**src/rtl/icache_direct.sv**
```systemverilog
// icache_direct: direct-mapped, read-only instruction cache between the
// datapath fetch port and the memory controller instruction port.
// Hits answer combinationally; a miss issues one word read and fills the frame.
// Optional hit/miss counters are enabled by defining ICACHE_STATS_EN.
module icache_direct #(
  parameter int NUM_SETS = 16,
  parameter int WORD_W   = 32
) (
  input  logic              CLK,
  input  logic              RST,
  input  logic              imemREN,
  input  logic [WORD_W-1:0] imemaddr,
  input  logic              halt,
  output logic              ihit,
  output logic [WORD_W-1:0] imemload,
  output logic              iREN,
  output logic [WORD_W-1:0] iaddr,
  input  logic              iwait,
  input  logic [WORD_W-1:0] iload
`ifdef ICACHE_STATS_EN
  ,
  output logic [31:0]       hit_count,
  output logic [31:0]       miss_count
`endif
);

  localparam int IDX_W = $clog2(NUM_SETS);
  localparam int TAG_W = WORD_W - IDX_W - 2;

  typedef enum logic {IDLE, MISS} state_t;

  state_t            state_q, state_d;
  logic [WORD_W-1:0] miss_addr_q, miss_addr_d;

  logic [NUM_SETS-1:0] valid_q;
  logic [TAG_W-1:0]    tag_q  [NUM_SETS];
  logic [WORD_W-1:0]   data_q [NUM_SETS];

  logic [IDX_W-1:0] req_idx, fill_idx;
  logic [TAG_W-1:0] req_tag, fill_tag;
  logic             req_ok, hit, miss_start, fill;

  // Byte-offset bits select nothing: every fetch is a whole word.
  logic unused_byte_bits;
  assign unused_byte_bits = ^imemaddr[1:0];

  assign req_idx  = imemaddr[IDX_W+1:2];
  assign req_tag  = imemaddr[WORD_W-1:IDX_W+2];
  assign fill_idx = miss_addr_q[IDX_W+1:2];
  assign fill_tag = miss_addr_q[WORD_W-1:IDX_W+2];

  // A halted datapath may still read cached words... but a halt blocks the
  // hit too, so a halted request simply sees ihit=0 and starts nothing.
  assign req_ok     = (state_q == IDLE) && !RST && imemREN && !halt;
  assign hit        = req_ok && valid_q[req_idx] && (tag_q[req_idx] == req_tag);
  assign miss_start = req_ok && !hit;
  // A fill lands on the edge where memory drops iwait, unless reset wins.
  assign fill       = (state_q == MISS) && !iwait && !RST;

  // State register: control state and the latched miss address.
  always_ff @(posedge CLK) begin
    if (RST) begin
      state_q     <= IDLE;
      miss_addr_q <= '0;
    end else begin
      state_q     <= state_d;
      miss_addr_q <= miss_addr_d;
    end
  end

  // Next-state logic: a started fill always runs to completion.
  always_comb begin
    state_d     = state_q;
    miss_addr_d = miss_addr_q;
    case (state_q)
      IDLE: begin
        if (miss_start) begin
          state_d     = MISS;
          miss_addr_d = {imemaddr[WORD_W-1:2], 2'b00};
        end
      end
      MISS: begin
        if (!iwait) state_d = IDLE;
      end
      default: state_d = IDLE;
    endcase
  end

  // Output logic: everything is forced quiet while reset is held.
  always_comb begin
    ihit     = 1'b0;
    imemload = '0;
    iREN     = 1'b0;
    iaddr    = '0;
    if (!RST) begin
      case (state_q)
        IDLE: begin
          ihit     = hit;
          imemload = hit ? data_q[req_idx] : '0;
        end
        MISS: begin
          iREN  = 1'b1;
          iaddr = miss_addr_q;
        end
        default: ;
      endcase
    end
  end

  // Valid bits: cleared by reset, set by a completed fill.
  always_ff @(posedge CLK) begin
    if (RST) valid_q <= '0;
    else if (fill) valid_q[fill_idx] <= 1'b1;
  end

  // Tag and data storage: overwritten unconditionally on fill (no reset needed).
  always_ff @(posedge CLK) begin
    if (fill) begin
      tag_q[fill_idx]  <= fill_tag;
      data_q[fill_idx] <= iload;
    end
  end

`ifdef ICACHE_STATS_EN
  logic [31:0] hit_count_q, miss_count_q;

  function automatic logic [31:0] sat_inc(input logic [31:0] v);
    return (v == 32'hFFFF_FFFF) ? v : v + 32'd1;
  endfunction

  // Saturating hit and miss counters.
  always_ff @(posedge CLK) begin
    if (RST) begin
      hit_count_q  <= '0;
      miss_count_q <= '0;
    end else begin
      if (hit)        hit_count_q  <= sat_inc(hit_count_q);
      if (miss_start) miss_count_q <= sat_inc(miss_count_q);
    end
  end

  assign hit_count  = hit_count_q;
  assign miss_count = miss_count_q;
`endif

endmodule
```
**config.mk**
```make
export PLATFORM = asap7
export DESIGN_NAME = icache_direct
export DESIGN_NICKNAME = d
export VERILOG_FILES = /design/src/rtl/icache_direct.sv
export SDC_FILE = /design/constraint.sdc
export NUM_CORES = 1
export LEC_CHECK = 0
export BUFFER_PORTS_ARGS = -buffer_cell BUFx4_ASAP7_75t_R
export CAP_MARGIN = 20
export CELL_PAD_IN_SITES_DETAIL_PLACEMENT = 1
export CELL_PAD_IN_SITES_GLOBAL_PLACEMENT = 1
export CORE_ASPECT_RATIO = 0.7
export CORE_MARGIN = 1
export CORE_UTILIZATION = 40
export CORNER = TC
export CTS_CLUSTER_SIZE = 14
export DETAILED_ROUTE_END_ITERATION = 6
export PLACE_DENSITY = 0.78
export SLEW_MARGIN = 20
export SYNTH_ARGS = -nofsm -noshare
export SYNTH_HDL_FRONTEND = slang
export SYNTH_SLANG_ARGS = --single-unit
```
**constraint.sdc**
```tcl
# times in ps, capacitances in fF
create_clock -name CLK -period 430 [get_ports CLK]
set_clock_uncertainty 20 [all_clocks]
set_input_delay 21.5 -clock CLK [delete_from_list [all_inputs] [get_ports CLK]]
set_output_delay 21.5 -clock CLK [all_outputs]
set_load 2 [all_outputs]
```
**asap7_excerpts/config.mk**
```make
# From asap7/config.mk (excerpt)
# A value set with ?= is a default, which the design's own settings replace.
export DONT_USE_CELLS          = *x1p*_ASAP7* *xp*_ASAP7*
export DONT_USE_CELLS          += SDF* ICG*
export IO_PLACER_H             ?= M4
export IO_PLACER_V             ?= M5
export PLACE_DENSITY ?= 0.60
export MIN_ROUTING_LAYER       ?= M2
export MIN_CLK_ROUTING_LAYER   ?= M4
export MAX_ROUTING_LAYER       ?= M7
```
**asap7_excerpts/tech.lef**
```lef
# From asap7/lef/asap7_tech_1x_201209.lef (excerpt)
LAYER M2
  TYPE ROUTING ;
  DIRECTION HORIZONTAL ;
  WIDTH 0.018 ;
  PITCH 0.045 0.036 ;
END M2
LAYER M3
  TYPE ROUTING ;
  DIRECTION VERTICAL ;
  PITCH 0.036 ;
  WIDTH 0.018 ;
END M3
LAYER M4
  TYPE ROUTING ;
  DIRECTION HORIZONTAL ;
  PITCH 0.048 ;
  WIDTH 0.024 ;
END M4
LAYER M5
  TYPE ROUTING ;
  DIRECTION VERTICAL ;
  PITCH 0.048 ;
  WIDTH 0.024 ;
END M5
LAYER M6
  TYPE ROUTING ;
  DIRECTION HORIZONTAL ;
  PITCH 0.064 ;
  WIDTH 0.032 ;
END M6
LAYER M7
  TYPE ROUTING ;
  DIRECTION VERTICAL ;
  PITCH 0.064 ;
  WIDTH 0.032 ;
  TYPE ROUTING ;
  DIRECTION VERTICAL ;
END M7
# From asap7/lef/asap7sc7p5t_28_R_1x_220121a.lef (excerpt)
SITE asap7sc7p5t
  CLASS CORE ;
  SIZE 0.054 BY 0.270 ;
END asap7sc7p5t
```
**asap7_excerpts/setRC.tcl**
```tcl
# From asap7/setRC.tcl (excerpt)
# kohm/um and fF/um, for estimates until the routed wires are extracted.
set_layer_rc -layer M2 -resistance 4.62311E-02 -capacitance 1.84542E-01
set_layer_rc -layer M3 -resistance 3.63251E-02 -capacitance 1.53955E-01
set_layer_rc -layer M4 -resistance 2.03083E-02 -capacitance 1.89434E-01
set_layer_rc -layer M5 -resistance 1.93005E-02 -capacitance 1.71593E-01
set_layer_rc -layer M6 -resistance 1.18619E-02 -capacitance 1.76146E-01
set_layer_rc -layer M7 -resistance 1.25311E-02 -capacitance 1.47030E-01
set_wire_rc -signal -resistance 3.23151E-02 -capacitance 1.73323E-01
set_wire_rc -clock -resistance 5.13971E-02 -capacitance 1.44549E-01
```
**asap7_excerpts/cells.lib**
```liberty
/* Parts of the Liberty data used for synthesis and timing (excerpt, values as in the source).
   Cells: for some kinds of gate, the type with the most instances after synthesis (run 1). It also
   covers part of the worst setup path after layout (run 1). Delay tables are given for some arcs of
   that path, cut to the rows and columns near its slews and loads. Of an arc's conditions, only
   those that set its delay on the path are kept. All files have the units and conditions of the
   first. Other cells, attributes and tables are omitted. */
/* asap7/lib/NLDM/asap7sc7p5t_AO_RVT_TT_nldm_211120.lib.gz */
library (asap7sc7p5t_AO_RVT_TT_nldm_211120) {
  delay_model : table_lookup;
  capacitive_load_unit (1,ff);
  leakage_power_unit : "1pW";
  time_unit : "1ps";
  voltage_unit : "1V";
  nom_temperature : 25;
  nom_voltage : 0.7;
  operating_conditions (PVT_0P7V_25C) {
    process : 1;
    temperature : 25;
    voltage : 0.7;
  }
  lu_table_template (delay_template_7x7_x1) {
    variable_1 : input_net_transition;
    variable_2 : total_output_net_capacitance;
  }
  cell (AO21x1_ASAP7_75t_R) {
    area : 0.08748;
    leakage_power () {
      value : 121.333;
    }
    pin (Y) {
      direction : output;
      function : "(A1 * A2) + (B)";
    }
    pin (A1) {
      direction : input;
      capacitance : 0.556025;
      rise_capacitance : 0.556025;
      fall_capacitance : 0.547479;
    }
    pin (A2) {
      direction : input;
      capacitance : 0.57002;
      rise_capacitance : 0.57002;
      fall_capacitance : 0.56961;
    }
    pin (B) {
      direction : input;
      capacitance : 0.570737;
      rise_capacitance : 0.56451;
      fall_capacitance : 0.570737;
    }
  }
  cell (AOI22x1_ASAP7_75t_R) {
    area : 0.1458;
    pin (Y) {
      direction : output;
      function : "(!A1 * !B1) + (!A1 * !B2) + (!A2 * !B1) + (!A2 * !B2)";
      timing () {
        related_pin : "B1";
        timing_sense : negative_unate;
        timing_type : combinational;
        when : "(!A1 * A2 * B2)";
        cell_rise (delay_template_7x7_x1) {
          index_1 ("5, 10, 20");
          index_2 ("2.88, 5.76");
          values ( \
            "20.9742, 32.1341", \
            "22.4304, 33.6163", \
            "25.144, 36.3666" \
          );
        }
      }
    }
    pin (A1) {
      direction : input;
      capacitance : 1.07125;
      rise_capacitance : 1.07125;
      fall_capacitance : 1.05369;
    }
    pin (A2) {
      direction : input;
      capacitance : 1.20547;
      rise_capacitance : 1.20541;
      fall_capacitance : 1.20547;
    }
    pin (B1) {
      direction : input;
      capacitance : 0.977455;
      rise_capacitance : 0.977455;
      fall_capacitance : 0.976512;
    }
    pin (B2) {
      direction : input;
      capacitance : 1.12135;
      rise_capacitance : 1.10734;
      fall_capacitance : 1.12135;
    }
  }
}
/* asap7/lib/NLDM/asap7sc7p5t_INVBUF_RVT_TT_nldm_220122.lib.gz */
library (asap7sc7p5t_INVBUF_RVT_TT_nldm_211120) {
  lu_table_template (delay_template_7x7_x1) {
    variable_1 : input_net_transition;
    variable_2 : total_output_net_capacitance;
  }
  cell (BUFx12f_ASAP7_75t_R) {
    area : 0.26244;
    pin (Y) {
      direction : output;
      function : "A";
      timing () {
        related_pin : "A";
        timing_sense : positive_unate;
        timing_type : combinational;
        cell_rise (delay_template_7x7_x1) {
          index_1 ("40, 80, 160");
          index_2 ("11.52, 23.04");
          values ( \
            "27.7024, 32.2982", \
            "34.5034, 39.1339", \
            "43.5814, 48.4611" \
          );
        }
      }
    }
    pin (A) {
      direction : input;
      capacitance : 2.34288;
      rise_capacitance : 2.34288;
      fall_capacitance : 2.34141;
    }
  }
}
/* asap7/lib/NLDM/asap7sc7p5t_OA_RVT_TT_nldm_211120.lib.gz */
library (asap7sc7p5t_OA_RVT_TT_nldm_211120) {
  lu_table_template (delay_template_7x7_x1) {
    variable_1 : input_net_transition;
    variable_2 : total_output_net_capacitance;
  }
  cell (OA211x2_ASAP7_75t_R) {
    area : 0.11664;
    pin (Y) {
      direction : output;
      function : "(A1 * B * C) + (A2 * B * C)";
      timing () {
        related_pin : "B";
        timing_sense : positive_unate;
        timing_type : combinational;
        when : "(A1 * A2 * C)";
        cell_fall (delay_template_7x7_x1) {
          index_1 ("10, 20");
          index_2 ("1.44, 2.88");
          values ( \
            "36.8354, 40.8781", \
            "40.1358, 44.159" \
          );
        }
      }
    }
    pin (A1) {
      direction : input;
      capacitance : 0.488092;
      rise_capacitance : 0.483123;
      fall_capacitance : 0.488092;
    }
    pin (A2) {
      direction : input;
      capacitance : 0.516908;
      rise_capacitance : 0.516651;
      fall_capacitance : 0.516908;
    }
    pin (B) {
      direction : input;
      capacitance : 0.393812;
      rise_capacitance : 0.393812;
      fall_capacitance : 0.387549;
    }
    pin (C) {
      direction : input;
      capacitance : 0.404454;
      rise_capacitance : 0.404454;
      fall_capacitance : 0.395856;
    }
  }
}
/* asap7/lib/NLDM/asap7sc7p5t_SEQ_RVT_TT_nldm_220123.lib */
library (asap7sc7p5t_SEQ_RVT_TT_nldm_220123) {
  lu_table_template (delay_template_7x7) {
    variable_1 : input_net_transition;
    variable_2 : total_output_net_capacitance;
  }
  cell (DFFHQNx1_ASAP7_75t_R) {
    area : 0.2916;
    leakage_power () {
      value : 229.737;
    }
    pin (QN) {
      direction : output;
      function : "IQN";
      timing () {
        related_pin : "CLK";
        timing_sense : non_unate;
        timing_type : rising_edge;
        cell_rise (delay_template_7x7) {
          index_1 ("10, 20");
          index_2 ("0.72, 1.44, 2.88, 5.76");
          values ( \
            "48.6113, 53.4897, 61.4278, 74.7336", \
            "51.8696, 56.7494, 64.6866, 77.9935" \
          );
        }
      }
    }
    pin (CLK) {
      direction : input;
      capacitance : 0.474736;
      rise_capacitance : 0.474467;
      fall_capacitance : 0.474736;
    }
    pin (D) {
      direction : input;
      capacitance : 0.558822;
      rise_capacitance : 0.558822;
      fall_capacitance : 0.555706;
    }
    ff (IQN,IQNN) {
      clocked_on : "CLK";
      next_state : "!D";
    }
  }
}
/* asap7/lib/NLDM/asap7sc7p5t_SIMPLE_RVT_TT_nldm_211120.lib.gz */
library (asap7sc7p5t_SIMPLE_RVT_TT_nldm_211120) {
  lu_table_template (delay_template_7x7_x1) {
    variable_1 : input_net_transition;
    variable_2 : total_output_net_capacitance;
  }
  cell (AND2x2_ASAP7_75t_R) {
    area : 0.08748;
    leakage_power () {
      value : 149.786;
    }
    pin (Y) {
      direction : output;
      function : "(A * B)";
    }
    pin (A) {
      direction : input;
      capacitance : 0.483326;
      rise_capacitance : 0.483326;
      fall_capacitance : 0.470103;
    }
    pin (B) {
      direction : input;
      capacitance : 0.526322;
      rise_capacitance : 0.526025;
      fall_capacitance : 0.526322;
    }
  }
  cell (AND5x1_ASAP7_75t_R) {
    area : 0.11664;
    pin (Y) {
      direction : output;
      function : "(A * B * C * D * E)";
      timing () {
        related_pin : "E";
        timing_sense : positive_unate;
        timing_type : combinational;
        cell_rise (delay_template_7x7_x1) {
          index_1 ("20, 40, 80");
          index_2 ("5.76, 11.52");
          values ( \
            "63.2084, 86.7433", \
            "65.7611, 89.3145", \
            "69.8445, 93.4479" \
          );
        }
      }
    }
    pin (A) {
      direction : input;
      capacitance : 0.515454;
      rise_capacitance : 0.513543;
      fall_capacitance : 0.515454;
    }
    pin (B) {
      direction : input;
      capacitance : 0.467662;
      rise_capacitance : 0.467662;
      fall_capacitance : 0.45698;
    }
    pin (C) {
      direction : input;
      capacitance : 0.466734;
      rise_capacitance : 0.466734;
      fall_capacitance : 0.454886;
    }
    pin (D) {
      direction : input;
      capacitance : 0.468173;
      rise_capacitance : 0.468173;
      fall_capacitance : 0.455267;
    }
    pin (E) {
      direction : input;
      capacitance : 0.505024;
      rise_capacitance : 0.505024;
      fall_capacitance : 0.491115;
    }
  }
  cell (NAND2x1_ASAP7_75t_R) {
    area : 0.08748;
    leakage_power () {
      value : 91.2355;
    }
    pin (Y) {
      direction : output;
      function : "(!A) + (!B)";
      timing () {
        related_pin : "B";
        timing_sense : negative_unate;
        timing_type : combinational;
        cell_fall (delay_template_7x7_x1) {
          index_1 ("20, 40");
          index_2 ("0.72, 1.44");
          values ( \
            "10.2158, 13.1088", \
            "12.9037, 16.8992" \
          );
        }
      }
    }
    pin (A) {
      direction : input;
      capacitance : 0.990183;
      rise_capacitance : 0.990183;
      fall_capacitance : 0.953971;
    }
    pin (B) {
      direction : input;
      capacitance : 0.990331;
      rise_capacitance : 0.988843;
      fall_capacitance : 0.990331;
    }
  }
  cell (OR3x1_ASAP7_75t_R) {
    area : 0.08748;
    pin (Y) {
      direction : output;
      function : "(A) + (B) + (C)";
      timing () {
        related_pin : "B";
        timing_sense : positive_unate;
        timing_type : combinational;
        cell_fall (delay_template_7x7_x1) {
          index_1 ("10, 20");
          index_2 ("0.72, 1.44, 2.88, 5.76");
          values ( \
            "28.5706, 32.1562, 38.094, 48.3869", \
            "30.9661, 34.5532, 40.4876, 50.7821" \
          );
        }
      }
    }
    pin (A) {
      direction : input;
      capacitance : 0.591509;
      rise_capacitance : 0.591509;
      fall_capacitance : 0.589412;
    }
    pin (B) {
      direction : input;
      capacitance : 0.553062;
      rise_capacitance : 0.541743;
      fall_capacitance : 0.553062;
    }
    pin (C) {
      direction : input;
      capacitance : 0.553348;
      rise_capacitance : 0.540973;
      fall_capacitance : 0.553348;
    }
  }
}
```
* Cells and area after synthesis (run 1), for the excerpt's cell types
** Instances and area
- DFFHQNx1 :: number 975, area of all instances 284.310 sq um
- AO21x1 :: number 672, area of all instances 58.787 sq um
- AND2x2 :: number 648, area of all instances 56.687 sq um
- NAND2x1 :: number 490, area of all instances 42.865 sq um
- OA211x2 :: number 426, area of all instances 49.689 sq um
- OR3x1 :: number 119, area of all instances 10.410 sq um
- AOI22x1 :: number 10, area of all instances 1.458 sq um
- AND5x1 :: number 7, area of all instances 0.816 sq um
- types not in the excerpt (28) :: number 2023, area of all instances 177.409 sq um
- all cells :: number 5370, area of all instances 682.431 sq um

* Slew, load and delay along the final worst setup path (run 1)
Extracted parasitics: loads include the wires, and delays are computed at the effective capacitance, not at the whole load.
** Launch
- Kind :: reg-to-output
- Clock arrival at the launching flip-flop :: 97.2 ps
** Arc by arc
- DFFHQNx1 :: pins CLK to QN, edge in and out rise to rise, wire delay to the input 0.0 ps, input transition 13.3 ps, fanout 2, output load 2.59 fF, arc delay 60.7 ps
- NAND2x1 :: pins B to Y, edge in and out rise to fall, wire delay to the input 0.4 ps, input transition 35.1 ps, fanout 1, output load 0.51 fF, arc delay 11.1 ps
- OA211x2 :: pins B to Y, edge in and out fall to fall, wire delay to the input 0.0 ps, input transition 12.4 ps, fanout 1, output load 0.82 fF, arc delay 35.9 ps
- OR3x1 :: pins C to Y, edge in and out fall to fall, wire delay to the input 0.1 ps, input transition 13.2 ps, fanout 1, output load 0.73 fF, arc delay 29.8 ps
- AND3x1 :: pins B to Y, edge in and out fall to fall, wire delay to the input 0.1 ps, input transition 12.5 ps, fanout 2, output load 1.98 fF, arc delay 21.6 ps
- OR3x1 :: pins B to Y, edge in and out fall to fall, wire delay to the input 0.2 ps, input transition 17.2 ps, fanout 2, output load 1.76 fF, arc delay 35.1 ps
- AOI22x1 :: pins B1 to Y, edge in and out fall to rise, wire delay to the input 0.2 ps, input transition 19.4 ps, fanout 1, output load 3.02 fF, arc delay 25.3 ps
- AND5x1 :: pins E to Y, edge in and out rise to rise, wire delay to the input 0.8 ps, input transition 36.9 ps, fanout 1, output load 1.14 fF, arc delay 46.5 ps
- AND5x2 :: pins A to Y, edge in and out rise to rise, wire delay to the input 0.1 ps, input transition 19.9 ps, fanout 4, output load 9.37 fF, arc delay 50.9 ps
- BUFx12f :: pins A to Y, edge in and out rise to rise, wire delay to the input 3.1 ps, input transition 55.4 ps, fanout 13, output load 16.82 fF, arc delay 30.2 ps
- OA211x2 :: pins B to Y, edge in and out rise to rise, wire delay to the input 8.0 ps, input transition 32.1 ps, fanout 1, output load 1.59 fF, arc delay 33.8 ps
- BUFx6f :: pins A to Y, edge in and out rise to rise, wire delay to the input 0.3 ps, input transition 15.4 ps, fanout 1, output load 2.29 fF, arc delay 17.6 ps
** End of the path
- Data arrival time :: 509.1 ps
- Required time :: 388.5 ps
- Slack :: -120.6 ps

==> impl_metrics.tcl, run 1 <==
set metrics [dict create \
    grt_pass1_wl_microns 28200 \
    setup_viol 68 \
    drv_cap 0 \
    regArea_sq_um 284 \
    path_class "flop to primary output" \
    cts_num_sinks 975 \
    nets 5731 \
    avgSynthCellArea_sq_um 0.127 \
    die_y_microns 36.6 \
    area_growth_syn_to_layout_pct 11.5 \
    firstDrtPassIters 4 \
    grt_use_total 0.121 \
    final_antenna_net_count 0 \
    stdcell_area_sq_um 761 \
    fin_crit_sh 1.28 \
    vias 51158 \
    grt_max_degree 165 \
    nFillCells 10264 \
    tns_ps -4649 \
    insertion_delay_ps 101 \
    power_density_nw_per_um2 9070 \
    rrSetupSlack_ps -30 \
    startpoint_type "flop" \
    synthTopCellsByArea "DFFHQNx1, AO21x1, AND2x2, OA211x2, NAND2x1" \
    synth_top_cell_by_area "DFFHQNx1" \
    gp_congestion 0.595 \
    htreeDepth 3 \
    final_common_cell "DFFHQNx1" \
    die_x_microns 51.4 \
    mostFrequentLayoutCells "DFFHQNx1, AO21x1, AND2x2" \
    cts-buffers-inserted 79 \
    r2r-start "tag_q[7][25]$_DFFE_PP_" \
    irDropWorstVdd_uv 4550 \
    cts_tree "built" \
    grt_remaining_overflow 0 \
    ys_types 36 \
    io_pins 135 \
    hold_path.class "input pin to flop" \
    drc 0 \
    synthCells 5370 \
    dp_hpwl_microns 12200 \
    min_to "data_q[11][31]$_DFFE_PP_" \
    min_from "iload[31]" \
    rsz0062_at_grt "true" \
    drive_above_1_share 0.381 \
    numPortBuffers 130 \
    multi_input_area_sq_um 344 \
    timing.rr.end "miss_addr_q[15]$_SDFFE_PP0P_" \
    max_slew_margin 0.277 \
    dieArea_sq_um 1880 \
    tightest_slew_ps 231 \
    diodes 0 \
    worstPathArrival_ps 509 \
    start_util 0.404 \
    clk_path_buf_depth 3 \
    yosysWarningCount 1 \
    hold_path_depth 5 \
    synth-seq-area-share 0.417 \
    root_buffer "BUFx16f" \
    place_area_sq_um 705 \
    crit_fanout 13 \
    synth_area_sq_um 682 \
    fin_ws_ps -121 \
    violations "setup timing" \
    core_area_sq_um 1690 \
    cp_data_required_time_ps 389 \
    min_period_ps 551 \
    wl_per_cell_microns 3.26 \
    p_leak_nw 798 \
    hold_viol_final 0 \
    grt_pass1_vias 45713 \
    clk_pin_slew_worst_paths_ps 13 \
    r2r_cells 10 \
    endpoint_kind "primary output" \
    utilization 0.450 \
    status "finished, violations left" \
    synth_top_area_share 0.417 \
    drt-total-wl_microns 19500 \
    max_freq_mhz 1820 \
    ys_ff_latch 975 \
    final_max_slew_viol_count 0 \
    drtIter0Drc 1039 \
    rows 127 \
    viasPerCell 8.54 \
]
## worst max-delay path, stage by stage, from the launching register on
cell,delay (ps)
DFFHQNx1,61
NAND2x1,11
OA211x2,36
OR3x1,30
AND3x1,22
OR3x1,35
AOI22x1,25
AND5x1,46
AND5x2,51
BUFx12f,30
OA211x2,34
BUFx6f,18
## timing repair
item | in CTS | in global routing
endpoints found under the hold margin | 577 | 0
setup buffers | 2 | 3
pin swaps | 12 | 17
gates cloned | 2 | 0
hold buffers | 225 | 0
setup endpoints to repair | 74 | 137
gates resized for setup | 84 | 12
## cell type report
| class | instances | area share |
|---|---|---|
| repair buffers | 712 | 0.0922 |
| clock inverters | 4 | 0.000671 |
| multi-input cells | 3497 | 0.452 |
| clock buffers | 84 | 0.0464 |
| well taps | 318 | 0.0122 |
| flip-flops and latches | 975 | 0.374 |
| tie cells | 2 | 0.000115 |
| inverters | 395 | 0.0229 |
## synthesized netlist by cell type
library cell,n
AO211x2,14
NAND2x1,490
OR2x2,49
BUFx2,480
NOR3x1,14
OA22x2,1
AO22x1,19
AO33x2,20
OA21x2,168
OR5x1,7
OAI21x1,23
NAND3x1,6
OR3x1,119
AOI221x1,3
OR4x1,14
AO221x1,2
AO21x1,672
TIELOx1,1
AOI21x1,340
AND5x1,7
OA33x2,8
BUFx3,11
AO32x1,8
AOI22x1,10
XNOR2x2,13
AND4x1,7
AND2x2,648
NOR2x1,349
BUFx4f,6
AOI211x1,35
INVx2,1
OA211x2,426
BUFx6f,5
INVx1,394
DFFHQNx1,975
AND3x1,25
## sequential cells by signal (all words and copies together) (netlist names)
| name | count |
|---|---|
| data_q | 512 |
| miss_addr_q | 30 |
| valid_q | 16 |
| tag_q | 416 |
| state_q | 1 |
## power by group
group	total (mW)	internal [mW]	switching, mW
Clock	2.90	1.87	1.03
Sequential	3.13	3.01	0.125
Combinational	0.870	0.469	0.401
Total	6.90	5.35	1.55
## stage by stage
| stage | total power, mW | instances | setup slack (ps) | hold slack, ps |
|---|---|---|---|---|
| after floorplan | 3.86 | 5371 | 0.316 | 8.22 |
| after global placement | 4.01 | 5665 | -75.3 | 31.2 |
| after detailed placement | 4.03 | 5665 | -80.5 | 31.7 |
| after CTS | 6.89 | 5982 | -129 | 0.0460 |
| after global routing | 7.03 | 5987 | -137 | 6.69 |
| final | 6.90 | 5987 | -121 | 10.0 |
## routing by layer
layer | vias to the layer above | track usage | wire (microns)
M7 | - | 0 | 0
M6 | 0 | 0 | 7
M5 | 4 | 0.0179 | 423
M4 | 349 | 0.0286 | 2290
M3 | 3291 | 0.235 | 8890
M2 | 29103 | 0.310 | 7910
M1 | 18411 | - | -
## worst max path at each step
stage / startpoint / slack (ps) / end
after global placement: imemaddr[4] / -75 / imemload[28]
after detailed placement: imemaddr[2] / -81 / miss_addr_q[12]$_SDFFE_PP0P_
after floorplan: imemaddr[4] / 0.3 / miss_addr_q[2]$_SDFFE_PP0P_
after CTS: tag_q[7][23]$_DFFE_PP_ / -129 / ihit
after global routing: tag_q[7][23]$_DFFE_PP_ / -137 / ihit
final: tag_q[7][23]$_DFFE_PP_ / -121 / imemload[26]
## logic make-up after synthesis
group / after synthesis / share of synthesized area
xor+xnor: 13 / 0.00306
other cells: 1 / 0.0000641
buf+inv: 897 / 0.0801
compound gates: 1749 / 0.275
flops: 975 / 0.417
simple gates: 1735 / 0.226
(Power assumes the default switching activity.)
==> inputs of run 2 (changes only) <==
--- a/config.mk
+++ b/config.mk
@@ -5,6 +5,7 @@
 export SDC_FILE = /design/constraint.sdc
 export NUM_CORES = 1
 export LEC_CHECK = 0
+export ABC_AREA = 1
 export BUFFER_PORTS_ARGS = -buffer_cell BUFx4_ASAP7_75t_R
 export CAP_MARGIN = 20
 export CELL_PAD_IN_SITES_DETAIL_PLACEMENT = 1
@@ -20,3 +21,4 @@
 export SYNTH_ARGS = -nofsm -noshare
 export SYNTH_HDL_FRONTEND = slang
 export SYNTH_SLANG_ARGS = --single-unit
+export TNS_END_PERCENT = 10
==> impl_metrics.tcl, run 2 <==
set metrics [dict create \
    grt_pass1_wl_microns 29600 \
    setup_viol 33 \
    cts_tree "built" \
    grt_pass1_vias 47783 \
    diodes 0 \
    dp_slack_ps -37.0 \
    rows 129 \
    dr_wl_m4_microns 2610 \
    viasPerCell 8.25 \
    finalPower_mw 6.99 \
    min_from "imemaddr[21]" \
    power_density_nw_per_um2 8940 \
    r2r-start "tag_q[0][11]$_DFFE_PP_" \
    max_slew_margin 0.170 \
    fin_crit_sh 1.18 \
    numPortBuffers 130 \
    avgSynthCellArea_sq_um 0.124 \
    p_leak_nw 720 \
    yosysMostFrequentCell "AO21x1" \
    vias 52422 \
    final_antenna_net_count 0 \
    hold_path_depth 7 \
    gp_congestion 0.583 \
    r2r_cells 14 \
    synth_comb_area_leader "compound AO/OA/AOI/OAI gates" \
    mostFrequentLayoutCells "AO21x1, NOR2x1, DFFHQNx1" \
    place_area_sq_um 723 \
    ys.flop_type "DFFHQNx1" \
    root_buffer "BUFx16f" \
    area_growth_syn_to_layout_pct 10.8 \
    tns_ps -2403 \
    hold_path.class "input pin to flop" \
    min_to "miss_addr_q[21]$_SDFFE_PP0P_" \
    start_util 0.404 \
    wl_m3_microns 9290 \
    irDropWorstVdd_uv 3590 \
    drt-total-wl_microns 20400 \
    largest-register "data_q" \
    insertion_delay_ps 99 \
    hold_viol_final 0 \
    crit_fanout 8 \
    clk_path_buf_depth 3 \
    ys_ff_latch 975 \
    synth-async-reset-ratio 0 \
    synth_xor_area_frac 0.000455 \
    stdcell_area_sq_um 781 \
    wl_per_cell_microns 3.21 \
    wirelength_m2_microns 8100 \
    drv_cap 0 \
    rsz0062_at_grt "true" \
    die_x_microns 52.2 \
    drtIter0Drc 1048 \
    largest_register_ffs 512 \
    final_common_cell "AO21x1" \
    fin_ws_ps -79.0 \
    synth_compound_area_frac 0.298 \
    io_pins 135 \
    violations "setup timing" \
    drive_above_1_share 0.181 \
    min_period_ps 509 \
    grt_use_total 0.123 \
    synthTopCellsByArea "DFFHQNx1, AO21x1, NOR2x1, AOI21x1, OAI21x1" \
    synth-seq-area-share 0.403 \
    synth_area_sq_um 705 \
    highest_layer "M6" \
    core_area_sq_um 1750 \
    nFillCells 10635 \
    yosys.area_share.simple 0.218 \
    endpoint_kind "primary output" \
    status "finished, violations left" \
    rrSetupSlack_ps 2 \
    timing.rr.end "miss_addr_q[7]$_SDFFE_PP0P_" \
    final_max_slew_viol_count 0 \
    top_regs "data_q: 512 flops, tag_q: 416 flops, miss_addr_q: 30 flops" \
    worstPathArrival_ps 468 \
    startpoint "tag_q[0][3]$_DFFE_PP_" \
    yosysWarningCount 1 \
    utilization 0.448 \
    startpoint_type "flop" \
    tightest_slew_ps 266 \
    max_freq_mhz 1960 \
    grt_remaining_overflow 0 \
    dp_hpwl_microns 12800 \
    synthAdderAreaFrac 0 \
    die_y_microns 37.1 \
    firstDrtPassIters 6 \
    drc 0 \
    synth_commonest_cells "AO21x1, NOR2x1, DFFHQNx1, BUFx2, INVx1" \
    htreeDepth 3 \
    dieArea_sq_um 1940 \
    synth_top_area_share 0.403 \
    nets 6027 \
    clk_pin_slew_worst_paths_ps 14 \
    synth_top_cell_by_area "DFFHQNx1" \
    grt_max_degree 103 \
    cts_num_sinks 975 \
    cp_data_required_time_ps 389 \
    ys_types 33 \
    path_class "flop to primary output" \
    cts-buffers-inserted 79 \
    synthCells 5668 \
]
==> run 2: layout make-up <==
cell class                      count  area (sq um)  share of cell area
Multi-Input combinational cell   3848           364               0.466
Sequential cell                   975           284               0.364
Timing Repair Buffer              703          69.4              0.0888
Clock buffer                       81          34.4              0.0440
Inverter                          349          15.7              0.0201
Tap cell                          389          11.3              0.0145
Clock inverter                      6          1.75             0.00224
Tie cell                            2        0.0875            0.000112
==> run 2: through the flow <==
| step | std cells | hold slack [ps] |
|---|---|---|
| 5_1_grt | 6353 | 8.43 |
| 2_1_floorplan | 5669 | 8.38 |
| 3_5_place_dp | 5985 | 32.9 |
| 3_3_place_gp | 5985 | 32.7 |
| 4_1_cts | 6352 | 0.0159 |
| 6_report | 6353 | 12.7 |
==> run 2: worst max-delay path by stage <==
| stage | slack [ps] | to | depth (start not counted) |
|---|---|---|---|
| after detailed placement | -37 | miss_addr_q[7]$_SDFFE_PP0P_ | 18 |
| after CTS | -86 | imemload[25] | 16 |
| final | -79 | imemload[2] | 16 |
| after global routing | -99 | imemload[25] | 16 |
| after global placement | -37 | miss_addr_q[14]$_SDFFE_PP0P_ | 16 |
| after floorplan | 51 | miss_addr_q[22]$_SDFFE_PP0P_ | 16 |
==> run 2: metal layers <==
layer | global-route usage | up-vias
M5 | 0.0149 | 2
M6 | 0 | 0
M7 | 0 | -
M4 | 0.0385 | 334
M1 | - | 19204
M3 | 0.237 | 3256
M2 | 0.311 | 29626
==> run 2: cells by family after synthesis <==
family	count (synthesis)
flops	975
simple gates	1680
xor+xnor	2
buf+inv	844
compound gates	2166
other cells	1
==> run 2: worst max-delay path, stage by stage (launching register included) <==
cell and delay, ps:
DFFHQNx1 55, INVx1 14, OAI21x1 15, OAI21x1 13
NOR2x1 18, INVx1 13, NAND2x1 15, AOI21x1 12
NOR2x1 18, NOR2x1 16, INVx1 17, AOI211x1 21
NAND3x2 39, BUFx6f 28, BUFx24 25, NOR3x1 17
BUFx4f 24
==> run 2: report_power, final <==
group          leakage [nW]  switching [mW]  internal [mW]  total (mW)
sequential              210           0.130           2.99        3.12
combinational           452           0.517          0.467       0.985
clock                  57.9            1.05           1.83        2.88
total                   720            1.70           5.29        6.99
==> run 2: timing repair <==
action / in CTS / in global routing
setup buffers: 7 / 1
gates cloned: 3 / 0
resized for setup: 34 / 9
setup endpoints to repair: 33 / 47
hold buffers: 270 / 0
endpoints found under the hold margin: 557 / 0
pin swaps: 8 / 12
==> inputs of run 3 (changes only) <==
--- a/config.mk
+++ b/config.mk
@@ -5,13 +5,12 @@
 export SDC_FILE = /design/constraint.sdc
 export NUM_CORES = 1
 export LEC_CHECK = 0
-export ABC_AREA = 1
-export BUFFER_PORTS_ARGS = -buffer_cell BUFx4_ASAP7_75t_R
+export ABC_AREA = 0
+export BUFFER_PORTS_ARGS = -buffer_cell BUFx2_ASAP7_75t_R
 export CAP_MARGIN = 20
 export CELL_PAD_IN_SITES_DETAIL_PLACEMENT = 1
 export CELL_PAD_IN_SITES_GLOBAL_PLACEMENT = 1
 export CORE_ASPECT_RATIO = 0.7
-export CORE_MARGIN = 1
 export CORE_UTILIZATION = 40
 export CORNER = TC
 export CTS_CLUSTER_SIZE = 14
==> impl_metrics.tcl, run 3 (synthesis gave the netlist of run 1 again) <==
set metrics [dict create \
    place_area_sq_um 698 \
    power_density_nw_per_um2 9150 \
    finalPower_mw 6.91 \
    tightest_slew_ps 311 \
    grt_pass1_wl_microns 27900 \
    final_antenna_net_count 0 \
    dieArea_sq_um 1880 \
    worstPathArrival_ps 515 \
    fin_ws_ps -127 \
    grt_max_degree 241 \
    crit_fanout 7 \
    max_stage_delay_ps 58 \
    viasPerCell 8.54 \
    cp_num_buf_inv 3 \
    p_leak_nw 784 \
    min_to "miss_addr_q[27]$_SDFFE_PP0P_" \
    area_growth_syn_to_layout_pct 10.7 \
    endpoint_kind "primary output" \
    setup_viol 86 \
    root_buffer "BUFx16f" \
    start_util 0.404 \
    timing.rr.end "miss_addr_q[30]$_SDFFE_PP0P_" \
    hold_path.class "input pin to flop" \
    clk_path_buf_depth 3 \
    clk_pin_slew_worst_paths_ps 13 \
    rrSetupSlack_ps -25 \
    die_x_microns 51.4 \
    die_y_microns 36.6 \
    rows 127 \
    top_regs "data_q: 512 flops, tag_q: 416 flops, miss_addr_q: 30 flops" \
    cts_tree "built" \
    final_max_slew_viol_count 0 \
    io_pins 135 \
    max_slew_margin 0.0268 \
    critPathSlowestCell "DFFHQNx1" \
    cp_data_required_time_ps 389 \
    mostFrequentLayoutCells "DFFHQNx1, AO21x1, AND2x2" \
    drtIter0Drc 871 \
    diodes 0 \
    irDropWorstVdd_uv 4220 \
    vias 50917 \
    drv_cap 0 \
    utilization 0.447 \
    firstDrtPassIters 4 \
    insertion_delay_ps 102 \
    min_period_ps 557 \
    r2r_cells 10 \
    cts_num_sinks 975 \
    critPathTopFamily "simple AND/OR/NAND/NOR gates" \
    max_freq_mhz 1800 \
    wl_m3_microns 8820 \
    fin_crit_sh 1.29 \
    grt_remaining_overflow 0 \
    dr_wl_m4_microns 2440 \
    r2r-start "tag_q[7][25]$_DFFE_PP_" \
    wl_per_cell_microns 3.24 \
    numPortBuffers 130 \
    cts-buffers-inserted 79 \
    htreeDepth 3 \
    largest_register_ffs 512 \
    core_area_sq_um 1690 \
    nets 5710 \
    drive_above_1_share 0.379 \
    gp_congestion 0.598 \
    wirelength_m2_microns 7690 \
    path_class "flop to primary output" \
    drt-total-wl_microns 19300 \
    stdcell_area_sq_um 756 \
    status "finished, violations left" \
    dp_hpwl_microns 12100 \
    violations "setup timing" \
    rsz0062_at_grt "true" \
    critical_path.cell_chain "NAND2x1 -> OA211x2 -> OR3x1 -> AND3x1 -> OR2x2 -> XNOR2x2 -> AND5x1 -> AND5x1 -> BUFx10 -> BUFx12f -> OA211x2 -> BUFx6f" \
    final_common_cell "DFFHQNx1" \
    drc 0 \
    grt_use_total 0.120 \
    grt_pass1_vias 45640 \
    hold_viol_final 0 \
    startpoint_type "flop" \
    dp_slack_ps -84.3 \
    min_from "imemaddr[27]" \
    hold_path_depth 7 \
    largest-register "data_q" \
]
run 3: cell types whose count changed in the layout (fill, tap and decap cells not counted), moves of 70 or more:
cell,previous run,this run
AND3x1,155,24
NOR2x1,983,347
OA211x2,14,426
OA21x2,39,168
OAI21x1,266,23
NAND2x1,238,490
BUFx2,264,334
AND2x2,181,648
BUFx4,101,1
OR3x1,16,118
AO21x1,1478,671
run 3: final cells by class:
| type | count | area [sq um] |
|---|---|---|
| Inverter | 395 | 17.4 |
| Tap cell | 318 | 9.27 |
| Timing Repair Buffer | 691 | 64.8 |
| Multi-Input combinational cell | 3497 | 344 |
| Clock inverter | 3 | 0.437 |
| Fill cell | 10286 | 935 |
| Tie cell | 2 | 0.0875 |
| Clock buffer | 84 | 35.7 |
| Sequential cell | 975 | 284 |
run 3: layer usage:
layer,vias up,share of wire,track usage
M7,-,0,0
M6,0,0,0
M5,2,0.019,0.0172
M4,315,0.13,0.0325
M3,3305,0.46,0.232
M2,28927,0.40,0.303
M1,18368,-,-
run 3: what timing repair did:
action | in CTS | in global routing
setup endpoints to repair | 64 | 85
endpoints found under the hold margin | 580 | 0
gates resized for setup | 55 | 20
setup buffers | 0 | 2
hold buffers | 237 | 0
pin swaps | 34 | 19
cloned | 2 | 2
run 3: how the worst max path moves through the flow:
stage                                     start                          end  slack [ps]  cells past startpoint
after floorplan                     imemaddr[4]  miss_addr_q[2]$_SDFFE_PP0P_        -0.3                     13
after global placement              imemaddr[4]                 imemload[30]         -78                     15
after detailed placement            imemaddr[4]                 imemload[30]         -84                     15
after CTS                 tag_q[3][1]$_DFFE_PP_                 imemload[12]        -132                     12
after global routing      tag_q[7][1]$_DFFE_PP_                 imemload[22]        -141                     12
final                     tag_q[7][1]$_DFFE_PP_                 imemload[21]        -127                     12
run 3: power breakdown:
part           total, mW  internal [mW]  switching, mW
clock               2.91           1.89           1.03
combinational      0.867          0.463          0.403
sequential          3.13           3.01          0.124
total               6.91           5.36           1.55
run 3: worst min-delay path: cells and delay by family:
family,cells,cell delay (ps)
buffers and inverters,5,85
AO/OA/AOI/OAI,2,32
run 3: per-stage QoR:
step,TNS (ps),std cells,hold slack [ps]
floorplan,-3.51,5371,8.22
global placement,-4531,5633,31.2
detailed placement,-4734,5633,32.0
CTS,-4642,5959,2.56
global route,-5425,5965,10.0
finish,-4884,5965,15.7
